$ cat config.mk
export PLATFORM = ihp-sg13g2
export DESIGN_NAME = full_adder
export DESIGN_NICKNAME = d
export VERILOG_FILES = /design/src/rtl/full_adder_half_adder.sv /design/src/rtl/full_adder.sv
export SDC_FILE = /design/constraint.sdc
export NUM_CORES = 1
export LEC_CHECK = 0
export ABC_AREA = 1
export CORE_MARGIN = 22
export CORE_UTILIZATION = 67
export DETAILED_ROUTE_END_ITERATION = 12
export DONT_BUFFER_PORTS = 1
export HOLD_SLACK_MARGIN = 0.06
export PLACE_DENSITY = 0.87
export SKIP_CTS_REPAIR_TIMING = 1
export SYNTH_ARGS = -nofsm -noshare
export SYNTH_HDL_FRONTEND = slang
export SYNTH_SLANG_ARGS = --single-unit
$ cat constraint.sdc
create_clock -name clk -period 4.7 [get_ports clk]
set_clock_uncertainty 0.2 [all_clocks]
set_input_delay 0 -clock clk [delete_from_list [all_inputs] [get_ports clk]]
set_output_delay 0 -clock clk [all_outputs]
set_load 0.005 [all_outputs]
$ cat src/rtl/full_adder_half_adder.sv
// Single-bit half adder: s = a ^ b, c = a & b.
module half_adder (
  input  logic a,
  input  logic b,
  output logic s,
  output logic c
);

  assign s = a ^ b;
  assign c = a & b;

endmodule

$ cat src/rtl/full_adder.sv
// One-bit full adder with a combinational result, a registered result qualified
// by in_valid, and a saturating count of accepted operations that carried out.
module full_adder #(
  parameter int unsigned CNT_W = 32
) (
  input  logic             clk,
  input  logic             rst,
  input  logic             a,
  input  logic             b,
  input  logic             cin,
  input  logic             in_valid,
  output logic             sum,
  output logic             cout,
  output logic             sum_q,
  output logic             cout_q,
  output logic             out_valid,
  output logic [CNT_W-1:0] carry_cnt
);

  logic             ab_s;
  logic             ab_c;
  logic             sc_c;
  logic [CNT_W-1:0] carry_cnt_d;

  half_adder u_ha_ab (
    .a (a),
    .b (b),
    .s (ab_s),
    .c (ab_c)
  );

  half_adder u_ha_sc (
    .a (ab_s),
    .b (cin),
    .s (sum),
    .c (sc_c)
  );

  assign cout = ab_c | sc_c;

  // Stick at all-ones instead of wrapping back to zero.
  always_comb begin
    carry_cnt_d = carry_cnt;
    if (cout && (carry_cnt != '1)) begin
      carry_cnt_d = carry_cnt + CNT_W'(1);
    end
  end

  always_ff @(posedge clk) begin
    if (rst) begin
      sum_q     <= 1'b0;
      cout_q    <= 1'b0;
      out_valid <= 1'b0;
      carry_cnt <= '0;
    end else begin
      out_valid <= in_valid;
      if (in_valid) begin
        sum_q     <= sum;
        cout_q    <= cout;
        carry_cnt <= carry_cnt_d;
      end
    end
  end

endmodule

$ cat ihp-sg13g2_excerpts/config.mk
# Some lines of ihp-sg13g2/config.mk
# A value set with ?= is a default, which the design's own settings replace.
export DONT_USE_CELLS += \
sg13g2_lgcp_1 \
sg13g2_sighold \
sg13g2_slgcp_1 \
sg13g2_dfrbp_2
export IO_PLACER_V ?= Metal2
export IO_PLACER_H ?= Metal3
export CORE_MARGIN ?= 17.5
export PLACE_DENSITY ?= 0.65
export MIN_ROUTING_LAYER    ?= Metal2
export MAX_ROUTING_LAYER    ?= Metal5
$ cat ihp-sg13g2_excerpts/tech.lef
# Some lines of ihp-sg13g2/lef/sg13g2_tech.lef
LAYER Metal1
  TYPE ROUTING ;
  DIRECTION HORIZONTAL ;
  PITCH 0.42 ;
  WIDTH 0.16 ;
END Metal1
LAYER Metal2
  TYPE ROUTING ;
  DIRECTION VERTICAL ;
  PITCH 0.48 ;
  WIDTH 0.20 ;
END Metal2
LAYER Metal3
  TYPE ROUTING ;
  DIRECTION HORIZONTAL ;
  PITCH 0.42 ;
  WIDTH 0.20 ;
END Metal3
LAYER Metal4
  TYPE ROUTING ;
  DIRECTION VERTICAL ;
  PITCH 0.48 ;
  WIDTH 0.20 ;
END Metal4
LAYER Metal5
  TYPE ROUTING ;
  DIRECTION HORIZONTAL ;
  PITCH 0.42 ;
  WIDTH 0.20 ;
END Metal5
# Some lines of ihp-sg13g2/lef/sg13g2_stdcell.lef
SITE CoreSite
  CLASS CORE ;
  SIZE 0.48 BY 3.78 ;
END CoreSite
$ cat ihp-sg13g2_excerpts/setRC.tcl
# Some lines of ihp-sg13g2/setRC.tcl
# Resistance in kohm and capacitance in pF, per um of wire. Final timing uses extracted values instead.
set_layer_rc -layer Metal2 -resistance 2.53519E-03 -capacitance 1.69121E-04
set_layer_rc -layer Metal3 -resistance 1.54329E-03 -capacitance 1.82832E-04
set_layer_rc -layer Metal4 -resistance 6.31424E-04 -capacitance 1.66454E-04
set_layer_rc -layer Metal5 -resistance 6.84051E-04 -capacitance 8.57431E-05
set_wire_rc -signal -resistance 2.07259E-03 -capacitance 1.73072E-04
set_wire_rc -clock -resistance 2.48603E-03 -capacitance 1.44812E-04
$ cat ihp-sg13g2_excerpts/cells.lib
/* Excerpt of the cell library that the flow read, with its values unchanged. Cells: for some kinds
   of gate, the type with the most instances after synthesis of run 1. Some cells of the worst setup
   path after synthesis of run 1 are included. Some of that path's arcs have their delay table, with
   only the index points near the path's slews and loads. The other tables are samples, cut to their
   first index points. Other cells, attributes and tables are omitted. */
/* ihp-sg13g2/lib/sg13g2_stdcell_typ_1p20V_25C.lib */
library (sg13g2_stdcell_typ_1p20V_25C) {
  delay_model : table_lookup;
  capacitive_load_unit (1,pf);
  leakage_power_unit : "1pW";
  time_unit : "1ns";
  voltage_unit : "1V";
  nom_temperature : 25;
  nom_voltage : 1.2;
  operating_conditions (sg13g2_stdcell_typ_1p20V_25C) {
    process : 1;
    temperature : 25;
    voltage : 1.2;
  }
  power_lut_template (POWER_7x7ds1) {
    variable_1 : input_transition_time;
    variable_2 : total_output_net_capacitance;
  }
  lu_table_template (TIMING_DELAY_7x7ds1) {
    variable_1 : input_net_transition;
    variable_2 : total_output_net_capacitance;
  }
  power_lut_template (passive_POWER_7x1ds1) {
    variable_1 : input_transition_time;
  }
  cell (sg13g2_a21oi_1) {
    area : 9.072;
    cell_leakage_power : 114.477;
    pin (Y) {
      direction : "output";
      function : "!((A1*A2)+B1)";
      max_capacitance : 0.3;
    }
    pin (A1) {
      direction : "input";
      capacitance : 0.00301392;
      rise_capacitance : 0.00298592;
      fall_capacitance : 0.00304192;
    }
    pin (A2) {
      direction : "input";
      capacitance : 0.00304949;
      rise_capacitance : 0.00309582;
      fall_capacitance : 0.00300316;
    }
    pin (B1) {
      direction : "input";
      capacitance : 0.00287829;
      rise_capacitance : 0.0029488;
      fall_capacitance : 0.00280779;
    }
  }
  cell (sg13g2_dfrbpq_1) {
    area : 48.9888;
    cell_leakage_power : 510.516;
    pin (Q) {
      direction : "output";
      function : "IQ";
      max_capacitance : 0.3;
      timing () {
        related_pin : "CLK";
        timing_sense : non_unate;
        timing_type : rising_edge;
        cell_rise (TIMING_DELAY_7x7ds1) {
          index_1 ("0.0186, 0.0966");
          index_2 ("0.001, 0.0234, 0.039");
          values ( \
            "0.156312, 0.221556, 0.264872", \
            "0.193883, 0.259702, 0.303134" \
          );
        }
      }
    }
    pin (CLK) {
      direction : "input";
      capacitance : 0.00276968;
      rise_capacitance : 0.00296935;
      fall_capacitance : 0.00253673;
      internal_power () {
        rise_power (passive_POWER_7x1ds1) {
          index_1 ("0.0186, 0.0966, 0.174");
          values ( \
            "0.0110468, 0.0106605, 0.0106869" \
          );
        }
      }
    }
    pin (D) {
      direction : "input";
      capacitance : 0.00141962;
      rise_capacitance : 0.00140953;
      fall_capacitance : 0.00142972;
    }
    pin (RESET_B) {
      direction : "input";
      capacitance : 0.00508666;
      rise_capacitance : 0.00509659;
      fall_capacitance : 0.00507838;
    }
    ff (IQ,IQN) {
      clear : "RESET_B'";
      clocked_on : "CLK";
      next_state : "D";
    }
  }
  cell (sg13g2_inv_1) {
    area : 5.4432;
    cell_leakage_power : 63.0032;
    pin (Y) {
      direction : "output";
      function : "!(A)";
      max_capacitance : 0.3;
    }
    pin (A) {
      direction : "input";
      capacitance : 0.00286745;
      rise_capacitance : 0.0029192;
      fall_capacitance : 0.00281571;
    }
  }
  cell (sg13g2_nand2_1) {
    area : 7.2576;
    cell_leakage_power : 81.2456;
    pin (Y) {
      direction : "output";
      function : "!(A*B)";
      max_capacitance : 0.3;
      internal_power () {
        related_pin : "B";
        rise_power (POWER_7x7ds1) {
          index_1 ("0.0186, 0.0966");
          index_2 ("0.001, 0.0234");
          values ( \
            "0.00191815, 0.00206323", \
            "0.00176814, 0.00192937" \
          );
        }
      }
    }
    pin (A) {
      direction : "input";
      capacitance : 0.00288593;
      rise_capacitance : 0.00292764;
      fall_capacitance : 0.00284422;
    }
    pin (B) {
      direction : "input";
      capacitance : 0.00297812;
      rise_capacitance : 0.00309603;
      fall_capacitance : 0.0028602;
    }
  }
  cell (sg13g2_nand3_1) {
    area : 9.072;
    pin (Y) {
      direction : "output";
      function : "!(A*B*C)";
      max_capacitance : 0.3;
      timing () {
        related_pin : "A";
        timing_sense : negative_unate;
        timing_type : combinational;
        cell_fall (TIMING_DELAY_7x7ds1) {
          index_1 ("0.0966, 0.174, 0.3294");
          index_2 ("0.001, 0.0234");
          values ( \
            "0.0694206, 0.217081", \
            "0.0856332, 0.252329", \
            "0.108146, 0.311207" \
          );
        }
      }
    }
    pin (A) {
      direction : "input";
      capacitance : 0.00287977;
      rise_capacitance : 0.00291574;
      fall_capacitance : 0.0028438;
    }
    pin (B) {
      direction : "input";
      capacitance : 0.00300949;
      rise_capacitance : 0.00311491;
      fall_capacitance : 0.00290407;
    }
    pin (C) {
      direction : "input";
      capacitance : 0.00297917;
      rise_capacitance : 0.00310025;
      fall_capacitance : 0.00285809;
    }
  }
  cell (sg13g2_nand4_1) {
    area : 10.8864;
    pin (Y) {
      direction : "output";
      function : "!(A*B*C*D)";
      max_capacitance : 0.3;
      timing () {
        related_pin : "A";
        timing_sense : negative_unate;
        timing_type : combinational;
        cell_fall (TIMING_DELAY_7x7ds1) {
          index_1 ("0.0966, 0.174, 0.3294");
          index_2 ("0.001, 0.0234");
          values ( \
            "0.0832838, 0.269501", \
            "0.101703, 0.302745", \
            "0.128065, 0.362824" \
          );
        }
      }
    }
    pin (A) {
      direction : "input";
      capacitance : 0.00287103;
      rise_capacitance : 0.00290247;
      fall_capacitance : 0.00283958;
    }
    pin (B) {
      direction : "input";
      capacitance : 0.00301034;
      rise_capacitance : 0.00310698;
      fall_capacitance : 0.00291369;
    }
    pin (C) {
      direction : "input";
      capacitance : 0.00302907;
      rise_capacitance : 0.00313842;
      fall_capacitance : 0.00291972;
    }
    pin (D) {
      direction : "input";
      capacitance : 0.00299934;
      rise_capacitance : 0.00312127;
      fall_capacitance : 0.00287742;
    }
  }
  cell (sg13g2_nor2b_1) {
    area : 9.072;
    pin (Y) {
      direction : "output";
      function : "!(A+!B_N)";
      max_capacitance : 0.3;
      timing () {
        related_pin : "B_N";
        timing_sense : positive_unate;
        timing_type : combinational;
        cell_fall (TIMING_DELAY_7x7ds1) {
          index_1 ("0.0186, 0.0966");
          index_2 ("0.001, 0.0234");
          values ( \
            "0.0589287, 0.112919", \
            "0.0923238, 0.147495" \
          );
        }
      }
    }
    pin (A) {
      direction : "input";
      capacitance : 0.00292348;
      rise_capacitance : 0.00299738;
      fall_capacitance : 0.00284958;
    }
    pin (B_N) {
      direction : "input";
      capacitance : 0.00226593;
      rise_capacitance : 0.00229613;
      fall_capacitance : 0.00223574;
    }
  }
  cell (sg13g2_nor3_2) {
    area : 16.3296;
    pin (Y) {
      direction : "output";
      function : "!(A+B+C)";
      max_capacitance : 0.6;
      timing () {
        related_pin : "C";
        timing_sense : negative_unate;
        timing_type : combinational;
        cell_rise (TIMING_DELAY_7x7ds1) {
          index_1 ("0.0186, 0.0966, 0.174, 0.3294");
          index_2 ("0.001, 0.0468");
          values ( \
            "0.0462979, 0.253526", \
            "0.0695274, 0.282839", \
            "0.0837911, 0.313448", \
            "0.103388, 0.372808" \
          );
        }
      }
    }
    pin (A) {
      direction : "input";
      capacitance : 0.00575969;
      rise_capacitance : 0.00569391;
      fall_capacitance : 0.00582547;
    }
    pin (B) {
      direction : "input";
      capacitance : 0.0057518;
      rise_capacitance : 0.00575015;
      fall_capacitance : 0.00575344;
    }
    pin (C) {
      direction : "input";
      capacitance : 0.00557185;
      rise_capacitance : 0.00574315;
      fall_capacitance : 0.00540054;
    }
  }
}
After elaboration in Yosys (flattened, before gate mapping)
Cells that the tools add are included.

operators by class
  eq/ne operators = 1
  $add $sub $neg = 1
  reductions and logical operators = 2
  bitwise operators = 5

operators with widths
  cell                                                              number
  32-bit by 1-bit adder with 32-bit output (second input constant)  1
  32-bit != test (second input constant)                            1
  1-bit bitwise AND                                                 2
  2-bit AND reduction                                               1
  1-bit bitwise XOR                                                 2
  1-bit logical AND                                                 1
  1-bit OR                                                          1

storage, ports and cells
  register bits = 35
  input bits = 6
  logic and storage cells = 13
  output and inout bits = 37

Depth between registers and ports, before layout
Gate-level depths: netlist of run 1.

  word-level depth = 5
  depth in mapped cells = 14
  gate-level depth less buffers = 13

Hierarchy
Synthesis of run 1 repeated with hierarchy kept, for this count alone.

unflattened totals
  cells, all modules = 268
  area total of the unflattened synthesis = 3,784.8 sq um

modules (own cells, without submodules)
  module      area each (sq um)  times used  cells each  sequential area each (sq um)
  full_adder  3,730.4            1           262         1,714.6
  half_adder  27.2               2           3           0.0

Worst setup path before layout of run 1
No wires, ideal clock.

  kind = reg2reg
  start point = register carry_cnt[0]
  end point = register carry_cnt[29]
  data required time = 4.382 ns
  data arrival time = 1.591 ns
  path buffers = 0
  slack = 2.791 ns
  cell stages (with the launch flop) = 11
  clock period less this slack = 1.909 ns
  cell sequence = dfrbpq_1 nand3_1 nor3_2 nand4_1 nor3_2 nand4_1 nor3_2 nand4_1 nor3_2 nand3_1 nor2b_1

between the ends
  longest elaborated chain between the ends = 3

ends and longest elaborated chain
  what                                                                                              line              text
  start, declared                                                                                   full_adder.sv:17  output logic [CNT_W-1:0] carry_cnt
  start signal, assigned                                                                            full_adder.sv:60  carry_cnt <= carry_cnt_d;
  parallel branches: the longest is 3 deep, another holds 32-bit by 1-bit adder with 32-bit output  -

Parallel ways; which one is timed is not known.
A chain may end at the register's enable or synchronous reset.

Final worst setup path of run 1
  start point = register carry_cnt[0]
  end point = register carry_cnt[3]

Same word-level chain as after synthesis.

The excerpt's cells in the synthesized netlist of run 1
instances and area
  cell type         number  total area (sq um)
  nand2_1           55      399.2
  inv_1             39      212.3
  dfrbpq_1          35      1,714.6
  a21oi_1           27      244.9
  nand3_1           25      226.8
  nor2b_1           8       72.6
  nand4_1           6       65.3
  nor3_2            4       65.3
  other types (13)  66      631.4
  total             265     3,632.4

Slew, load and delay along the worst setup path after synthesis of run 1
No wires, ideal clock.

start of the path
  kind = reg2reg
  clock arrival at the launching flip-flop = 0.0000 ns

arc by arc
  cell type  arc     edges       slew at the input (ns)  load capacitance (pF)  arc delay (ns)
  dfrbpq_1   CLK->Q  rise->rise  0.0000                  0.0227                 0.2105
  nand3_1    A->Y    rise->fall  0.1005                  0.0085                 0.1198
  nor3_2     C->Y    fall->rise  0.1041                  0.0142                 0.1327
  nand4_1    A->Y    rise->fall  0.1338                  0.0105                 0.1739
  nor3_2     C->Y    fall->rise  0.1619                  0.0113                 0.1324
  nand4_1    A->Y    rise->fall  0.1251                  0.0142                 0.2032
  nor3_2     C->Y    fall->rise  0.1974                  0.0060                 0.1126
  nand4_1    A->Y    rise->fall  0.1002                  0.0139                 0.1919
  nor3_2     C->Y    fall->rise  0.1911                  0.0086                 0.1248
  nand3_1    A->Y    rise->fall  0.1140                  0.0053                 0.1021
  nor2b_1    B_N->Y  fall->fall  0.0828                  0.0014                 0.0875

end of the path
  data arrival time = 1.5913 ns
  data required time = 4.3819 ns
  slack = 2.7907 ns

==> summary.md, run 1 <==
| Metric | Value |
|---|---|
| Status | `complete, but fails checks` |
| Failing checks | `max-fanout violations` |
| Hold Path Class | `reg2reg` |
| Kind of end point of the critical path | `flip-flop` |
| Grt total ovfl | `0` |
| CP max stage delay | `260 ps` |
| Iteration-0 DRC Markers | `129` |
| Worst ir drop on vdd | `0.00120 V` |
| Share of layout cells above drive strength 1 | `0.0460` |
| Row cnt | `19` |
| Crit path arrival time | `2390 ps` |
| Pwr per Cell Area | `138 nW/um^2` |
| P_leak | `87.3 nW` |
| PortBufs | `0` |
| RR Startpoint | `carry_cnt[0]` |
| Clock slew at reported path FFs | `40 ps` |
| Die Y | `118 um` |
| Reg2Reg Depth | `14` |
| Post-placement worst setup slack | `2230 ps` |
| CP Launch Point | `carry_cnt[0]` |
| Max-fanout violation count | `1` |
| FF+latch count, synth | `35` |
| Antenna diode count | `0` |
| MaxCap Viol Count | `0` |
| CTS max path bufs | `2` |
| Metal3 Resource Use GR | `0.102` |
| Commonest non-fill, non-tap cell in the layout | `nand2_1` |
| Grt Metal4 use | `0` |
| Critical path's most frequent cell | `nor3_1` |
| Final hold vios | `0` |
| CP Depth | `14` |
| Crit Path Class | `reg2reg` |
| Max-slew violations | `0` |
| Worst setup margin | `2200 ps` |
| Post-synthesis cell type count | `21` |
| Pwr Total | `0.577 mW` |
| Final min period | `2500 ps` |
| Most frequent cells in the layout | `nand2_1 (55), inv_1 (44), dfrbpq_1 (35), tiehi (35), a21oi_1 (27)` |
| Antenna violations before repair | `0` |
| DR WL/cell | `~20 um` |
| Post-synthesis cell area | `~3600 um^2` |
| Vias in the first global route | `1694` |
| GP Congestion | `between 0.5 and 0.6` |
| Global Route Usage Sum | `0.0674` |
| Cell count after synthesis | `265` |
| Critical path required time | `4590 ps` |
| Non-Filler Instances | `326` |
| Routed vias/inst | `around 5.5` |
| Clock insertion delay at the later pin of the skew report | `220 ps` |
| Metal2 global-route usage | `0.178` |
| Fin Hold WS | `118 ps` |
| Antenna-violating nets left | `0` |
| Post-synthesis sequential area ratio | `0.472` |
| R2r setup slk | `2200 ps` |
| Tcrit/Tclk final | `0.532` |
| Sink Count | `35` |
| RSZ-0062 raised after global routing | `false` |
| Crit-path leading delay family | `simple AND/OR/NAND/NOR gates` |
| Slew headroom | `0.891` |
| Initial Utilization | `0.689` |
| CP Capture Point | `carry_cnt[3]` |
| Worst-margin pin slew | `275 ps` |
| Clock root buffer | `buf_4` |
| Core Area | `5270 um^2` |
| Hold Crit Start | `carry_cnt[27]` |
| Final setup fails | `0` |
| DP HPWL | `~5.1 mm` |
| # IOs | `43` |
| Fin area | `4180 um^2` |
| DR pass1 iterations | `4` |
| TritonCTS clock tree | `done` |
| First-pass GRT wire length | `~10 mm` |
| Setup tns final | `0 ps` |
| Cts bufs inserted | `9` |
| Crit path buffers/inverters | `2` |
| Syn Area/Cell | `13.7 um^2` |
| CP startpoint kind | `flip-flop` |
| Max Clk Rate | `400 MHz` |
| Area grow syn2layout | `15.1%` |
| DP Cell Count | `303` |
| Via count | `1782` |
| CP max-delay cell | `dfrbpq_1` |
| Fin util | `0.793` |
| Die width | `118 um` |
| Syn. warnings | `1` |
| Cell breakdown of the critical path | `nand2_1 -> nor3_1 -> nand4_1 -> nor3_1 -> nand4_1 -> nor3_1 -> nand3_1 -> nor3_1 -> nand3_1 -> buf_1 -> buf_1 -> nand2_1 -> nand2_1 -> a21oi_1` |
| NumNets Final | `329` |
| Most Crowded Layer GR | `Metal2` |
| CP Max Fanout | `7` |
| Routed wire length | `6.53 mm` |
| Crit Reg-Reg Endpoint | `carry_cnt[3]` |
| Largest net degree at the start of global routing | `14` |
| Die area | `13800 um^2` |
| Num tapcells | `0` |
| Area post-placement | `3880 um^2` |
| Residual DRC count | `0` |
| # H-tree levels | `3` |
cell families (layout without fill, tap and decap cells):
logic type,Yosys count,after routing,share of synthesized area
other,1,35,0.00200
DFF,35,35,0.472
and+or+nand+nor,143,143,0.333
xor gates and xnor gates,9,9,0.0360
AOI/OAI and AO/OA,29,29,0.0724
buffers and inverters,48,75,0.0849
how the worst min path moves through the flow:
stage / to / slack (ps) / depth (start not counted)
CTS: carry_cnt[1] / -370 / 1
floorplan: carry_cnt[18] / -150 / 1
detailed placement: carry_cnt[21] / -140 / 1
global placement: carry_cnt[31] / -140 / 1
finish: carry_cnt[27] / 120 / 2
global route: carry_cnt[27] / 140 / 2
final cells by class:
cell class                 count  area (um^2)
sequential                    35         1710
clock buffer                   9          131
fill                         221         1090
multi-input combinational    181         1600
clock inverter                 5         27.2
timing repair buffer          22          241
tie                           35          254
inverter                      39          212
where the power goes:
group | internal (mW) | switching (mW) | total (mW)
clock network | 0.0732 | 0.0668 | 0.140
logic | 0.0111 | 0.0169 | 0.0280
registers | 0.406 | 0.00238 | 0.409
flip-flops by register name (all words and copies together) (netlist names):
signal / cells
carry_cnt: 32
cout_q: 1
out_valid: 1
sum_q: 1
worst reg2reg max path: cells and delay by family, from the launching register on:
kind | cells | stage delay, ps
buffers and inverters | 2 | 330
DFF | 1 | 260
and+or+nand+nor | 11 | 1480
AOI/OAI and AO/OA | 1 | 80
synth_stat cells, drive strengths merged:
library cell	n	area (um^2)
a21oi	27	245
and2	1	9.07
and3	2	25.4
buf	9	96.2
dfrbpq	35	1710
inv	39	212
nand2	57	421
nand3	25	227
nand3b	1	12.7
nand4	6	65.3
nor2	24	174
nor2b	8	72.6
nor3	19	201
o21ai	2	18.1
tiehi	1	7.26
xnor2	6	87.1
xor2	3	43.5
metal layers:
metal   wire length [um]  vias up
Metal4               284        0
Metal3              2760       48
Metal5                 0        -
Metal2              3480      776
Metal1                 -      958
Power figures use the tool's default switching activity.
==> run 2, diff against run 1 <==
Settings changed: CORE_UTILIZATION 67 to 56, PLACE_DENSITY 0.87 to 0.77.
Clock period 4.7 ns to 2.11 ns, I/O delays scaled along.
==> summary.md, run 2 (synthesized netlist as in run 1, its figures left out) <==
| Metric | Value |
|---|---|
| Status | `complete, but fails checks` |
| Failing checks | `negative hold slack, negative setup slack` |
| Internal Power | `1.10 mW (+120%)` |
| Global Route Usage Sum | `0.0640 (-0.00343)` |
| Max FFs per register | `32 (unchanged)` |
| DR pass1 iterations | `4 (unchanged)` |
| CP Max Fanout | `8 (+1)` |
| Critical path required time | `2020 ps (-2570 ps)` |
| Tcrit/Tclk final | `1.03 (+0.495)` |
| PortBufs | `0 (unchanged)` |
| RSZ-0062 raised after global routing | `true` |
| Clock slew at reported path FFs | `40 ps (about the same)` |
| NumNets Final | `353 (+7.3%)` |
| Final setup fails | `24 (+24)` |
| Multi-input logic area | `1680 um^2 (+5.1%)` |
| Crit Path Class | `reg2reg` |
| Slew headroom | `0.897 (+0.00625)` |
| Commonest non-fill, non-tap cell in the layout | `nand2_1` |
| Routed wire length | `7.22 mm (+11%)` |
| Final hold vios | `10 (+10)` |
| Cell breakdown of the critical path | `nand2_2 -> nor3_2 -> nand4_1 -> nor3_2 -> nand4_1 -> nor3_1 -> nand3_1 -> nor3_1 -> nand3_1 -> buf_4 -> buf_4 -> buf_2 -> nand3_1 -> a21oi_1` |
| Area grow syn2layout | `24.4%` |
| Share of layout cells above drive strength 1 | `0.131 (+0.0854)` |
| Fin Hold WS | `-373 ps (-491 ps)` |
| Initial Utilization | `0.571 (-0.118)` |
| Worst-margin pin slew | `259 ps (-15.7 ps)` |
| Hold Crit Start | `rst` |
| RR Startpoint | `carry_cnt[1]` |
| CP Launch Point | `carry_cnt[1]` |
| MaxCap Viol Count | `0 (unchanged)` |
| CP startpoint kind | `flip-flop` |
| Die area | `15500 um^2 (+12%)` |
| # H-tree levels | `3 (unchanged)` |
| DP HPWL | `5.54 mm (+7.9%)` |
| Num tapcells | `0 (unchanged)` |
| Crit path arrival time | `2070 ps (-320 ps)` |
| Final min period | `2170 ps (-334 ps)` |
| Clk pwr share | `0.250 (+0.007)` |
| Sw Ratio | `0.158 (+0.00916)` |
| Vias in the first global route | `1771 (+4.5%)` |
| Most frequent cells in the layout | `nand2_1 (48), inv_1 (42), tiehi (35)` |
| Pwr per Cell Area | `289 nW/um^2 (+110%)` |
| CTS max path bufs | `2 (unchanged)` |
| Hold Path Class | `in2reg` |
| Worst ir drop on vdd | `0.00212 V (+77%)` |
| Die width | `125 um (+5.9%)` |
| Metal3 Wirelength | `3.14 mm (+14%)` |
| Max-slew violations | `0 (unchanged)` |
| Seq pwr share | `0.695 (-0.014)` |
| Row cnt | `21 (+2)` |
| Net Sw Power | `0.207 mW (+140%)` |
| # IOs | `43 (unchanged)` |
| Pwr Total | `1.31 mW (+130%)` |
| Die Y | `125 um (+5.9%)` |
| Antenna diode count | `0 (unchanged)` |
| Residual DRC count | `0 (unchanged)` |
| GP Congestion | `0.539 (+4.2%)` |
| Critical path's most frequent cell | `nand3_1` |
| Metal4 WL | `160 um (-44%)` |
| TritonCTS clock tree | `done` |
| Kind of end point of the critical path | `flip-flop` |
| Grt total ovfl | `0 (unchanged)` |
| Sink Count | `35 (unchanged)` |
| Cts bufs inserted | `9 (unchanged)` |
| Max-fanout violation count | `0 (-1)` |
| Iteration-0 DRC Markers | `59 (-54%)` |
| Register area | `1720 um^2 (+0.32%)` |
| Layout fillers | `320 (+45%)` |
| P_leak | `132 nW (+51%)` |
| DP Cell Count | `317 (+4.6%)` |
| Worst setup margin | `-56.1 ps (-2260 ps)` |
| Largest net degree at the start of global routing | `14 (unchanged)` |
| Non-Filler Instances | `350 (+7.4%)` |
| Biggest register | `carry_cnt` |
| Fin util | `0.710 (-0.0826)` |
| CP max stage delay | `210 ps (-50 ps)` |
| Max Clk Rate | `462 MHz (+15%)` |
| Antenna violations before repair | `0 (unchanged)` |
| Antenna-violating nets left | `0 (unchanged)` |
| CP max-delay cell | `dfrbpq_2` |
| Core Area | `6360 um^2 (+21%)` |
| Clock root buffer | `buf_4` |
| Clock insertion delay at the later pin of the skew report | `220 ps (about the same)` |
| Via count | `1906 (+7.0%)` |
| Routed vias/inst | `5.45 (-0.38%)` |
| Combinational power share | `0.055 (+0.006)` |
| DR WL/cell | `20.6 um (+3.0%)` |
| Routed length on Metal2 | `3.91 mm (+12%)` |
| First-pass GRT wire length | `11.1 mm (+8.1%)` |
-- run 2: changes by cell type in the layout (fill, tap and decap cells not counted), moves of 5 or more --
cell and change:
buf_1 +15, nand2_1 -7, nand2_2 +7, a21oi_1 -5, a21oi_2 +5, buf_4 +5
-- run 2: worst max-delay path: cells and delay by family (launching register included) --
family,cells,cell delay (ps)
AND/OR/NAND/NOR,10,1260
AO/OA/AOI/OAI,1,70
buffers and inverters,3,310
flip-flops,1,210
-- run 2: power groups by stage --
stage	sequential [mW]	clock [mW]	combinational, mW
floorplan	0.918	0	0.0365
global placement	0.919	0	0.0462
detailed placement	0.920	0	0.0470
CTS	0.909	0.336	0.0471
global route	0.909	0.364	0.0810
finish	0.909	0.326	0.0722
-- run 2: cell type report --
type,count,area share
Timing Repair Buffer,46,0.108
Sequential cell,35,0.381
Clock buffer,9,0.0289
Tie cell,35,0.0562
Inverter,39,0.0478
Clock inverter,5,0.00602
Multi-Input combinational cell,181,0.373
-- run 2: worst paths after layout --
check,to,slack [ps],depth (start not counted)
hold reg to reg,carry_cnt[3],120,2
hold / removal,carry_cnt[5],-370,1
setup / recovery,carry_cnt[7],-60,14
setup reg to reg,carry_cnt[7],-60,14
-- run 2: metrics by stage --
step                      hold slack, ps  cell area (um^2)  setup TNS [ps]  worst slack (ps)
after CTS                           -376              4150           -1050             -85.3
final                               -373              4520            -516             -56.1
after detailed placement            -135              3990            -617             -65.4
after floorplan                     -147              3880               0               201
after global routing                -394              4520           -3990              -169
after global placement              -137              3990               0              73.7
-- run 2: routing by layer --
metal,share of wire,vias up,track usage
Metal2,0.54,868,0.169
Metal3,0.44,31,0.0961
Metal4,0.022,0,0
Metal5,0,-,0
Metal1,-,1007,-
